## src/rtl/cache_lru_state.sv

```systemverilog
// Per-set 4-way LRU matrix store with victim selection.
// Two-stage pipeline: S0 issues the array read, S1 picks the way and writes back the updated matrix.
module cache_lru_state #(
  parameter int INDEX_WIDTH = 6
) (
  input  logic                   clk,
  input  logic                   rst_n,
  output logic                   init_busy,
  input  logic                   req_valid,
  output logic                   req_ready,
  input  logic [INDEX_WIDTH-1:0] req_index,
  input  logic                   req_hit,
  input  logic [1:0]             req_way,
  output logic                   resp_valid,
  output logic [1:0]             resp_way,
  output logic [INDEX_WIDTH-1:0] resp_index
);

  localparam int LINES = 2 ** INDEX_WIDTH;

  typedef enum logic {
    INIT,
    RUN
  } state_t;

  state_t                 state;
  logic [INDEX_WIDTH-1:0] c;

  logic [15:0]            mem [LINES];
  logic [15:0]            rd_data;

  logic                   s1_valid;
  logic [INDEX_WIDTH-1:0] s1_index;
  logic                   s1_hit;
  logic [1:0]             s1_way;
  logic                   use_bypass;
  logic [15:0]            bypass;

  logic                   accept;
  logic [15:0]            cur_matrix;
  logic [2:0]             pop [4];
  logic [2:0]             best;
  logic [1:0]             victim;
  logic [1:0]             sel_way;
  logic [15:0]            new_matrix;

  logic                   mem_we;
  logic [INDEX_WIDTH-1:0] mem_waddr;
  logic [15:0]            mem_wdata;

  assign accept = req_valid & req_ready;

  // A same-index request right behind S1 would read the pre-write value, so it takes the bypass copy.
  always_comb begin
    cur_matrix = use_bypass ? bypass : rd_data;
    for (int r = 0; r < 4; r++) begin
      pop[r] = {2'b00, cur_matrix[4*r]}   + {2'b00, cur_matrix[4*r+1]} +
               {2'b00, cur_matrix[4*r+2]} + {2'b00, cur_matrix[4*r+3]};
    end
    victim = 2'd0;
    best   = pop[0];
    for (int r = 1; r < 4; r++) begin
      if (pop[r] < best) begin
        best   = pop[r];
        victim = 2'(r);
      end
    end
    sel_way = s1_hit ? s1_way : victim;
    new_matrix = cur_matrix;
    for (int r = 0; r < 4; r++) begin
      for (int b = 0; b < 4; b++) begin
        if (r == int'(sel_way)) begin
          new_matrix[4*r+b] = (b != r);
        end else if (b == int'(sel_way)) begin
          new_matrix[4*r+b] = 1'b0;
        end
      end
    end
  end

  always_comb begin
    mem_we    = 1'b0;
    mem_waddr = s1_index;
    mem_wdata = new_matrix;
    if (state == INIT) begin
      mem_we    = 1'b1;
      mem_waddr = c;
      mem_wdata = 16'h0000;
    end else if (s1_valid) begin
      mem_we = 1'b1;
    end
  end

  // The matrix array has no reset; the post-reset sweep clears it.
  always_ff @(posedge clk) begin
    if (mem_we) begin
      mem[mem_waddr] <= mem_wdata;
    end
    rd_data <= mem[req_index];
  end

  always_ff @(posedge clk or negedge rst_n) begin
    if (!rst_n) begin
      state      <= INIT;
      c          <= '0;
      init_busy  <= 1'b1;
      req_ready  <= 1'b0;
      s1_valid   <= 1'b0;
      s1_index   <= '0;
      s1_hit     <= 1'b0;
      s1_way     <= 2'd0;
      use_bypass <= 1'b0;
      bypass     <= 16'h0000;
      resp_valid <= 1'b0;
      resp_way   <= 2'd0;
      resp_index <= '0;
    end else begin
      unique case (state)
        INIT: begin
          c <= c + 1'b1;
          if (c == INDEX_WIDTH'(LINES - 1)) begin
            state     <= RUN;
            init_busy <= 1'b0;
            req_ready <= 1'b1;
          end
        end
        RUN: begin
          state <= RUN;
        end
        default: begin
          state <= INIT;
        end
      endcase

      s1_valid <= accept;
      if (accept) begin
        s1_index   <= req_index;
        s1_hit     <= req_hit;
        s1_way     <= req_way;
        use_bypass <= s1_valid && (req_index == s1_index);
        bypass     <= new_matrix;
      end

      resp_valid <= s1_valid;
      if (s1_valid) begin
        resp_way   <= sel_way;
        resp_index <= s1_index;
      end
    end
  end

endmodule

```

## config.mk

```make
export PLATFORM = ihp-sg13g2
export DESIGN_NAME = cache_lru_state
export DESIGN_NICKNAME = d
export VERILOG_FILES = /design/src/rtl/cache_lru_state.sv
export SDC_FILE = /design/constraint.sdc
export NUM_CORES = 1
export LEC_CHECK = 0
export BUFFER_PORTS_ARGS = -buffer_cell sg13g2_buf_2
export CAP_MARGIN = 10
export CORE_AREA = 24 24 413 416
export CTS_BUF_LIST = sg13g2_buf_4 sg13g2_buf_8
export CTS_CLUSTER_SIZE = 6
export DETAILED_ROUTE_END_ITERATION = 10
export DIE_AREA = 0 0 437 440
export PLACE_DENSITY = 0.87
export SYNTH_ARGS = -nofsm -noshare
export SYNTH_HDL_FRONTEND = slang
export SYNTH_SLANG_ARGS = --single-unit
```

## constraint.sdc

```tcl
create_clock -name clk -period 2.97 [get_ports clk]
set_input_delay 0.594 -clock clk [delete_from_list [all_inputs] [get_ports clk]]
set_output_delay 0.594 -clock clk [all_outputs]
set_load 0.1 [all_outputs]
```

* After elaboration in Yosys (flattened, before gate mapping)
Memories as Yosys holds them, arrays and structs flattened. A register that Yosys moved wholly into a read port is not among the register bits.
Index checks and enable logic that the tools add are counted.
** Cells by class
- Mux-type cells :: 43
- Bitwise logic cells :: 2
- Equal/unequal tests :: 5
- $add $sub $neg :: 13
- Magnitude comparators :: 3
- Reductions and logical operators :: 3
** Operators with widths (count)
- $mux W1 :: 34
- $mux W16 :: 2
- $add A2 B1 Y3 :: 4
- $add A3 B1 Y3 :: 4
- $lt A3 B3 Y1 :: 3
- $add A1 B1 Y2 :: 4
- $add A6 B1 Y6 const B :: 1
- $eq A6 B6 Y1 :: 1
- $eq A6 B6 Y1 const B :: 1
- $mux W2 :: 3
- $mux W3 :: 2
- $mux W6 :: 1
- $eq A2 B2 Y1 const A :: 2
- $eq A1 B2 Y1 const A :: 1
- $logic_not A2 Y1 :: 1
- $pmux W1 S2 :: 1
- $reduce_and A2 Y1 :: 1
- $and A1 B1 Y1 :: 1
- $logic_and A1 B1 Y1 :: 1
- $not A1 Y1 :: 1
** Word-level totals
- RAM bits :: 1024
- Register bits after elaboration :: 45
- Bits of input ports :: 12
- Memories kept :: 1
- Logic and storage cells :: 83
- Output and inout port bits :: 11
** Memories
- mem :: words 64, width 16, rd ports 1, clocked after memory_dff 1, wr ports 1, line 29 : logic [15:0] mem [LINES];

* Depth between registers and ports, before layout
Gate-level depths: netlist of the first run.
- Depth in word-level cells :: 15
- Gate-level depth with buffers :: 22
- Gate-level depth less buffers :: 11

* Worst setup path before layout of the first run
OpenSTA, ideal clock, no wires.
- Kind :: input to register
- Start :: input req_index[2]
- End :: register rd_data[10] (read register of mem)
- Slack :: 0.642 ns
- Data required time :: 2.845 ns
- Arrival time :: 2.203 ns
- Cell stages on the path :: 7
- Cells stage by stage :: buf_1 -> buf_1 -> buf_1 -> buf_1 -> mux4_1 -> mux4_1 -> mux4_1
** RTL lines
- from (decl) :: line 11 : input logic [INDEX_WIDTH-1:0] req_index,
- to (decl) :: line 30 : logic [15:0] rd_data;

* Final worst setup path of the first run
- Start :: register use_bypass
- End :: memory mem[29][15]
** Between the ends
- Word-level cells in the longest chain between the ends :: 14
- Elaborated cells between the ends (all ways) :: 25
** Ends and longest elaborated chain
- from (decl) :: line 36 : logic use_bypass;
- from (signal assigned) :: line 140 : use_bypass <= s1_valid && (req_index == s1_index);
- $mux W16 (*) :: line 55 : cur_matrix = use_bypass ? bypass : rd_data;
- $add A1 B1 Y2 :: line 57 : pop[r] = {2'b00, cur_matrix[4*r]} + {2'b00, cur_matrix[4*r+1]} +
- $add A2 B1 Y3 :: line 57
- $add A3 B1 Y3 :: line 58 : {2'b00, cur_matrix[4*r+2]} + {2'b00, cur_matrix[4*r+3]};
- $lt A3 B3 Y1 :: line 63 : if (pop[r] < best) begin
- $mux W3 :: line 63
- $lt A3 B3 Y1 :: line 63
- $mux W3 :: line 63
- $lt A3 B3 Y1 :: line 63
- $mux W2 :: line 63
- $mux W2 :: line 68 : sel_way = s1_hit ? s1_way : victim;
- $eq A1 B2 Y1 :: line 72, 74
- $mux W1 (*) :: line 72 : if (r == int'(sel_way)) begin
- $mux W16 (*) :: line 85 : if (state == INIT) begin
- to (decl) :: line 29
Every way passes the cells marked *; elsewhere a longest branch is shown, timed or not.

==> summary.txt, run 1 <==
STA
  • Slew margin rel.: 75.6%
  • Max-fanout violation count: 1
  • Final period util: 96.0%
  • Slew Limit Fails: 0
  • Final Critical Period: 2.85 ns
  • Skew final: 0.0184 ns
  • FMAX: 351 MHz
  • Final TNS setup: 0 ns
  • Post-route setup slack: 0.118 ns
  • Setup violations, final: 0
  • Final Hold Fails: 0
  • Worst slew pin tran: 0.613 ns
  • Unrepaired setup endpoints after global routing: false

Synth
  • Syn avg cell area: 20.8 um2
  • Seq cells post-synth: 1085
  • Simple-gate share of the synthesized area: 11.1%
  • Synth Warn #: 1
  • Post-synthesis mux area share: 14.1%
  • Post-Syn Instances: 4552
  • Unique masters post-synth: 40
  • Sequential fraction of the synthesis area: 56.3%
  • XOR/XNOR share of the synthesized area: 0.323%
  • Mapped cell area: 94500 um2
  • Post-synthesis compound-gate area fraction: 11.2%
  • Largest family of logic cells by synthesized area: multiplexers
  • Most used flip-flop cell after synthesis: dfrbpq_1

Floorplanning
  • Tap cells: 0
  • Initial Util: 62.4%
  • Core Area: 151000 um2
  • Die span in x: 437 um
  • I/O Pins: 23
  • Die area: 192000 um2
  • Row Count: 103
  • Die extent in y: 440 um

Route
  • Routed via count: 39400
  • Via density: 6.63
  • DRT Pass-1 Iters: 5
  • Drt drc: 0
  • WL per Instance: 33.0 um
  • Starting DRT DRC Count: 3012
  • Post-route antenna net violation count: 0
  • Final wirelength: 196000 um

Worst setup path
  • CP max FO: 8
  • Crit path kind: reg -> reg
  • Reg-to-reg slack, setup: 0.12 ns
  • Capturing point of the worst reg2reg path: mem[29][15]
  • Crit path DAT: 3.16 ns
  • Required time of the critical path: 3.28 ns
  • CP endpoint kind: flip-flop
  • CP Launch Type: flip-flop
  • R2R Path Start: use_bypass
  • FF-to-FF path depth: 17

Placed design
  • I/O Buffers: 22
  • HPWL after DPL: 144000 um
  • Place WS: -0.145 ns
  • Placed cell areas: 101000 um2
  • Routability congestion estimate: 0.507

Power and ir drop
  • Gate power share: 2.9%
  • Clock network fraction of design power: 32.6%
  • Leakage: 3540 nW
  • NetSw: 0.00442 W
  • Seq pwr share: 64.5%
  • Internal power: 0.0262 W
  • Overall Power: 0.0306 W
  • Pwr/cell area: 287 nW/um2
  • Sw Ratio: 14.4%
  • Peak VDD IR: 6.73 mV

Layout
  • Final std cell area, no fill: 107000 um2
  • Final core occ: 70.4%
  • Ratio of cells with drive above 1 in the final layout: 7.21%
  • Fin nets: 5940
  • Area Growth Syn to Fin: 12.8%
  • N_diodes: 0

GRT
  • Pin count of the biggest net entering global routing: 17
  • Vias in the first global route: 38500
  • Initial antenna violation count: 0
  • Total gr overflow: 0
  • First-pass GRT wire length: 293000 um
  • Total GRT Usage: 12.8%

Worst hold path
  • Min-Delay Path Class: reg -> reg
  • WHS Path Cells: 2
  • Hold EP: mem[0][7]
  • Min-delay src: mem[0][7]

Status
  • Status: complete, but fails checks
  • Failing checks: fanout limit

Clocking
  • CTS tree: built
  • Clock sink total: 1085
  • Cts hold-fix bufs: 0
  • Clock-pin slew on the worst setup and hold paths: 0.03 ns
  • Max H-tree Level: 5
  • Worst-Skew Late Latency: 0.46 ns
  • Num CTS Buffers: 230
  • Root Driver: buf_8
  • Max clock buf depth: 4

Job
  • Max-cap violations: 0
-- registers in the layout (all words and copies together) (netlist names) --
signal and count:
s1_hit 1, s1_index 6, use_bypass 1, resp_valid 1, s1_valid 1, state 1, req_ready 1, mem 1024
init_busy 1, bypass 16, s1_way 2, resp_index 6, resp_way 2, rd_data 16, c 6
-- cell families after synthesis --
kind of cell | Yosys count
buffers and inverters | 572
muxes | 369
and+or+nand+nor | 1356
DFF | 1085
AOI/OAI and AO/OA | 1148
other | 1
xor gates and xnor gates | 21
-- area by class of cell --
type,count,area [um2]
clock buffers,241,5680
clock inverters,1,5.44
fillers,6072,44800
inverters,17,96.2
multi-input cells,2894,34600
flip-flops and latches,1085,53200
tie cells,1040,7550
repair buffers,660,5450
-- per-layer routing --
layer / global-route usage, % / vias to the layer above / wire (um)
Metal1: - / 18700 / -
Metal5: 0 / - / 439
Metal4: 0.912 / 49 / 14900
Metal2: 32.2 / 18600 / 99000
Metal3: 19.3 / 1949 / 81500
-- worst max-delay path: stages, from the launching register on --
cell and delay [ns]:
dfrbpq_2 0.23, buf_2 0.14, buf_1 0.10, nand2b_1 0.06, mux2_2 0.15, nand3_1 0.08, buf_1 0.14, a221oi_1 0.10
o21ai_1 0.23, and4_1 0.26, nor3_2 0.07, nand3_1 0.10, a22oi_1 0.11, buf_2 0.15, nand3b_1 0.28, buf_2 0.22
buf_2 0.16, o21ai_1 0.12
-- synthesized netlist by cell type (all sizes together) (2+ instances only) --
cell | n | area [um2]
dfrbpq | 1085 | 53200
nand2 | 1082 | 7850
o21ai | 1082 | 9820
buf | 555 | 6600
mux4 | 330 | 12600
or2 | 136 | 1230
mux2 | 39 | 713
a21oi | 30 | 299
nand3 | 24 | 218
nor2 | 22 | 160
a21o | 21 | 269
nand2b | 19 | 183
inv | 17 | 96.2
nor3 | 17 | 176
and2 | 14 | 127
xnor2 | 12 | 174
nor2b | 11 | 103
xor2 | 9 | 131
a22oi | 8 | 86.8
a221oi | 7 | 102
nand3b | 7 | 88.9
and3 | 6 | 76.2
and4 | 5 | 72.6
nand4 | 5 | 54.4
nor4 | 4 | 65.3
or3 | 2 | 25.4
or4 | 2 | 29.0
-- through the flow --
| stage | instances | hold slack (ns) |
|---|---|---|
| 2_1_floorplan | 5591 | 0.191 |
| 3_3_place_gp | 5683 | 0.270 |
| 3_5_place_dp | 5683 | 0.275 |
| 4_1_cts | 5929 | 0.253 |
| 5_1_grt | 5938 | 0.243 |
| 6_report | 5938 | 0.281 |
-- power by group through the flow --
| stage | combinational (W) | clock (W) | sequential, W |
|---|---|---|---|
| final | 0.000897 | 0.00998 | 0.0198 |
| after global placement | 0.000844 | 0 | 0.0199 |
| after floorplan | 0.000730 | 0 | 0.0199 |
| after CTS | 0.000851 | 0.00989 | 0.0198 |
| after detailed placement | 0.000849 | 0 | 0.0199 |
| after global routing | 0.000938 | 0.0105 | 0.0197 |
-- worst max path at each step --
stage | from | end | slack (ns) | cells after the start
2_1_floorplan | req_index[2] | rd_data[10] | 0.64 | 7
3_3_place_gp | use_bypass | mem[60][6] | 0.03 | 16
3_5_place_dp | use_bypass | mem[53][6] | -0.15 | 16
4_1_cts | use_bypass | mem[1][15] | 0.0002 | 18
5_1_grt | rd_data[4] | mem[2][8] | 0.002 | 16
6_report | use_bypass | mem[29][15] | 0.12 | 17
-- layout by cell type (no fill, tap or decap), drive strengths merged --
master,synthesis,layout
or3,2,2
and4,5,5
or2,136,136
mux4,330,330
or4,2,2
nand3b,7,7
mux2,39,39
tiehi,1,1040
a21o,21,21
a21oi,30,30
nand2b,19,19
xnor2,12,12
and2,14,14
a22oi,8,8
nand4,5,5
xor2,9,9
dfrbpq,1085,1085
buf,555,901
nand3,24,24
a221oi,7,7
nor2b,11,11
inv,17,18
o21ai,1082,1082
nor3,17,17
and3,6,6
nor4,4,4
nor2,22,22
nand2,1082,1082
-- what timing repair did --
item / in CTS / in global routing
setup endpoints to repair: 334 / 757
resized for setup: 3 / 33
setup buffers: 4 / 10
pin swaps: 2 / 7
Power figures use the tool's default switching activity.
==> inputs of run 2 (changes only) <==
SETUP_SLACK_MARGIN = 0.4   (was not set)
==> run 2 against run 1 <==
  * The run still ends with fanout limit unresolved
  * Clock power about the same
  * Final cell count increased by 1.7%
  * Power increased by 0.67%
  * Highest routed layer unchanged
  * Die area unchanged
  * Largest cell class unchanged
==> summary.txt, run 2 (synthesis results as in run 1) <==
GRT
  • Initial antenna violation count: 0 (unchanged)
  • Total gr overflow: 0 (unchanged)
  • Vias in the first global route: 38800 (was 38500)
  • Total GRT Usage: 12.9% (was 12.8%)
  • Pin count of the biggest net entering global routing: 17 (unchanged)
  • First-pass GRT wire length: 296000 um (was 293000 um)

Clocking
  • Cts hold-fix bufs: 0 (unchanged)
  • Clock sink total: 1085 (unchanged)
  • Worst-Skew Late Latency: 0.47 ns (was 0.46 ns)
  • Max clock buf depth: 4 (unchanged)
  • Max H-tree Level: 5 (unchanged)
  • Clock-pin slew on the worst setup and hold paths: 0.03 ns (about the same)
  • CTS tree: built (unchanged)
  • Root Driver: buf_8 (unchanged)
  • Num CTS Buffers: 230 (unchanged)

Layout
  • Ratio of cells with drive above 1 in the final layout: 9.56% (was 7.21%)
  • Most frequent cells in the layout: o21ai_1, nand2_1, dfrbpq_1, tiehi, buf_1 (was dfrbpq_1, o21ai_1, nand2_1, tiehi, buf_1)
  • Non-Filler Instances: 6037 (was 5938)
  • Biggest register: mem (unchanged)
  • Fin nets: 6039 (was 5940)
  • Top Registers: mem x1024, bypass x16, rd_data x16 (unchanged)
  • N_diodes: 0 (unchanged)
  • Count of fill cells added during filler insertion: 5258 (was 6072)
  • Commonest non-fill, non-tap cell in the layout: o21ai_1 (was dfrbpq_1)
  • Area Growth Syn to Fin: 17.4% (was 12.8%)
  • Max reg flops: 1024 (unchanged)

Route
  • Final wirelength: 237000 um (was 196000 um)
  • WL per Instance: 39.3 um (was 33.0 um)
  • Starting DRT DRC Count: 4656 (was 3012)
  • Drt drc: 0 (unchanged)
  • Post-route antenna net violation count: 0 (unchanged)
  • Routed via count: 44000 (was 39400)
  • Via density: 7.28 (was 6.63)
  • DRT Pass-1 Iters: 5 (unchanged)

Floorplanning
  • Die area: 192000 um2 (unchanged)
  • Core Area: 151000 um2 (unchanged)
  • Initial Util: 62.4% (unchanged)
  • I/O Pins: 23 (unchanged)
  • Die extent in y: 440 um (unchanged)
  • Tap cells: 0 (unchanged)
  • Row Count: 103 (unchanged)
  • Die span in x: 437 um (unchanged)

Worst setup path
  • R2R Path Start: use_bypass (unchanged)
  • CP max FO: 8 (unchanged)
  • CP Launch Type: flip-flop (unchanged)
  • Crit path DAT: 3.27 ns (was 3.16 ns)
  • Critical Path Start: use_bypass (unchanged)
  • CP endpoint kind: flip-flop (unchanged)
  • Required time of the critical path: 3.29 ns (was 3.28 ns)
  • Crit path kind: reg -> reg (unchanged)

STA
  • FMAX: 339 MHz (was 351 MHz)
  • Final period util: 99.2% (was 96.0%)
  • Worst slew pin tran: 0.659 ns (was 0.613 ns)
  • Final Critical Period: 2.95 ns (was 2.85 ns)
  • WHS: 0.280 ns (was 0.281 ns)
  • Max-fanout violation count: 1 (unchanged)
  • Slew Limit Fails: 0 (unchanged)
  • Skew final: 0.0206 ns (was 0.0184 ns)
  • Final Hold Fails: 0 (unchanged)
  • Unrepaired setup endpoints after global routing: true (was false)
  • Slew margin rel.: 73.7% (was 75.6%)
  • Setup violations, final: 0 (unchanged)

Worst hold path
  • Min-delay src: mem[4][6] (was mem[0][7])
  • Min-Delay Path Class: reg -> reg (unchanged)

Job
  • Max-cap violations: 0 (unchanged)

Power and ir drop
  • Pwr/cell area: 278 nW/um2 (was 287 nW/um2)
  • Leakage: 3480 nW (was 3540 nW)
  • Clock network fraction of design power: 32.9% (was 32.6%)
  • Gate power share: 3.0% (was 2.9%)
  • Overall Power: 0.0308 W (was 0.0306 W)
  • NetSw: 0.00462 W (was 0.00442 W)
  • Sw Ratio: 15.0% (was 14.4%)
  • Seq pwr share: 64.1% (was 64.5%)
  • Internal power: 0.0262 W (about the same)
  • Peak VDD IR: 5.23 mV (was 6.73 mV)

Placed design
  • Placed cells: 5683 (unchanged)
  • Routability congestion estimate: 0.507 (unchanged)
  • I/O Buffers: 22 (unchanged)
  • HPWL after DPL: 144000 um (unchanged)

Status
  • Status: complete, but fails checks (unchanged)
  • Failing checks: fanout limit (unchanged)
run 2: cell types whose count changed in the layout (fill, tap and decap cells not counted), moves of 13 or more:
cell    before  now
buf_16       0   67
buf_2      119  106
buf_1      497  469
buf_8      255  308
buf_4       30   50
run 2: area by class of cell:
cell class,count,area [um2],share of cell area (%)
clock buffer,241,5680,5.13
clock inverter,1,5.44,0.00491
inverter,17,96.2,0.0867
multi-input combinational,2894,34700,31.3
sequential,1085,53200,47.9
tie,1040,7550,6.81
timing repair buffer,759,9710,8.76
run 2: repair_timing:
action                                  4_1_cts  5_1_grt
endpoints found under the setup margin     1031     1004
pin swaps                                    21      150
setup buffers                                38       74
gates resized for setup                      89      358
run 2: worst max-delay path, stage by stage, from the launching register on:
cell	delay [ns]
dfrbpq_2	0.25
buf_8	0.12
nand2b_1	0.10
mux2_2	0.15
nand3_1	0.23
a22oi_1	0.27
buf_2	0.15
nand4_1	0.10
nor2b_2	0.13
nor3_2	0.13
nand3_1	0.21
a22oi_1	0.18
buf_4	0.17
nand3b_1	0.11
buf_4	0.16
buf_8	0.09
buf_16	0.07
buf_16	0.07
o21ai_1	0.10
run 2: per-layer routing:
metal / global-route usage [%] / up-vias / routed length [um]
Metal1: - / 18900 / -
Metal5: 0 / - / 1520
Metal4: 1.15 / 153 / 33200
Metal2: 32.4 / 21000 / 112000
Metal3: 19.3 / 3849 / 90600
run 2: final timing paths:
| path | to | slack [ns] | cells past startpoint |
|---|---|---|---|
| max | mem[56][15] | 0.02 | 18 |
| min in group asynchronous | resp_way[1] | 0.36 | 1 |
| min | mem[4][6] | 0.28 | 2 |
| min reg2reg | mem[4][6] | 0.28 | 2 |
| max in group asynchronous | use_bypass | 1.90 | 3 |
| max reg2reg | mem[56][15] | 0.02 | 18 |
run 2: stage by stage:
stage	instance area, um2	setup WS, ns	util, %	setup TNS, ns
finish	111000	0.0223	73.3	0
global route	111000	-0.0729	73.3	-0.947
CTS	107000	0.390	70.7	0
detailed placement	101000	-0.145	66.5	-12.30
global placement	101000	0.0350	66.5	0
floorplan	102000	0.642	-	0
run 2: power groups by stage:
stage          logic (W)  clock network, W  registers [W]
2_1_floorplan   0.000730                 0         0.0199
3_3_place_gp    0.000844                 0         0.0199
3_5_place_dp    0.000849                 0         0.0199
4_1_cts         0.000851           0.00989         0.0198
5_1_grt         0.000968            0.0106         0.0197
6_report        0.000932            0.0102         0.0198
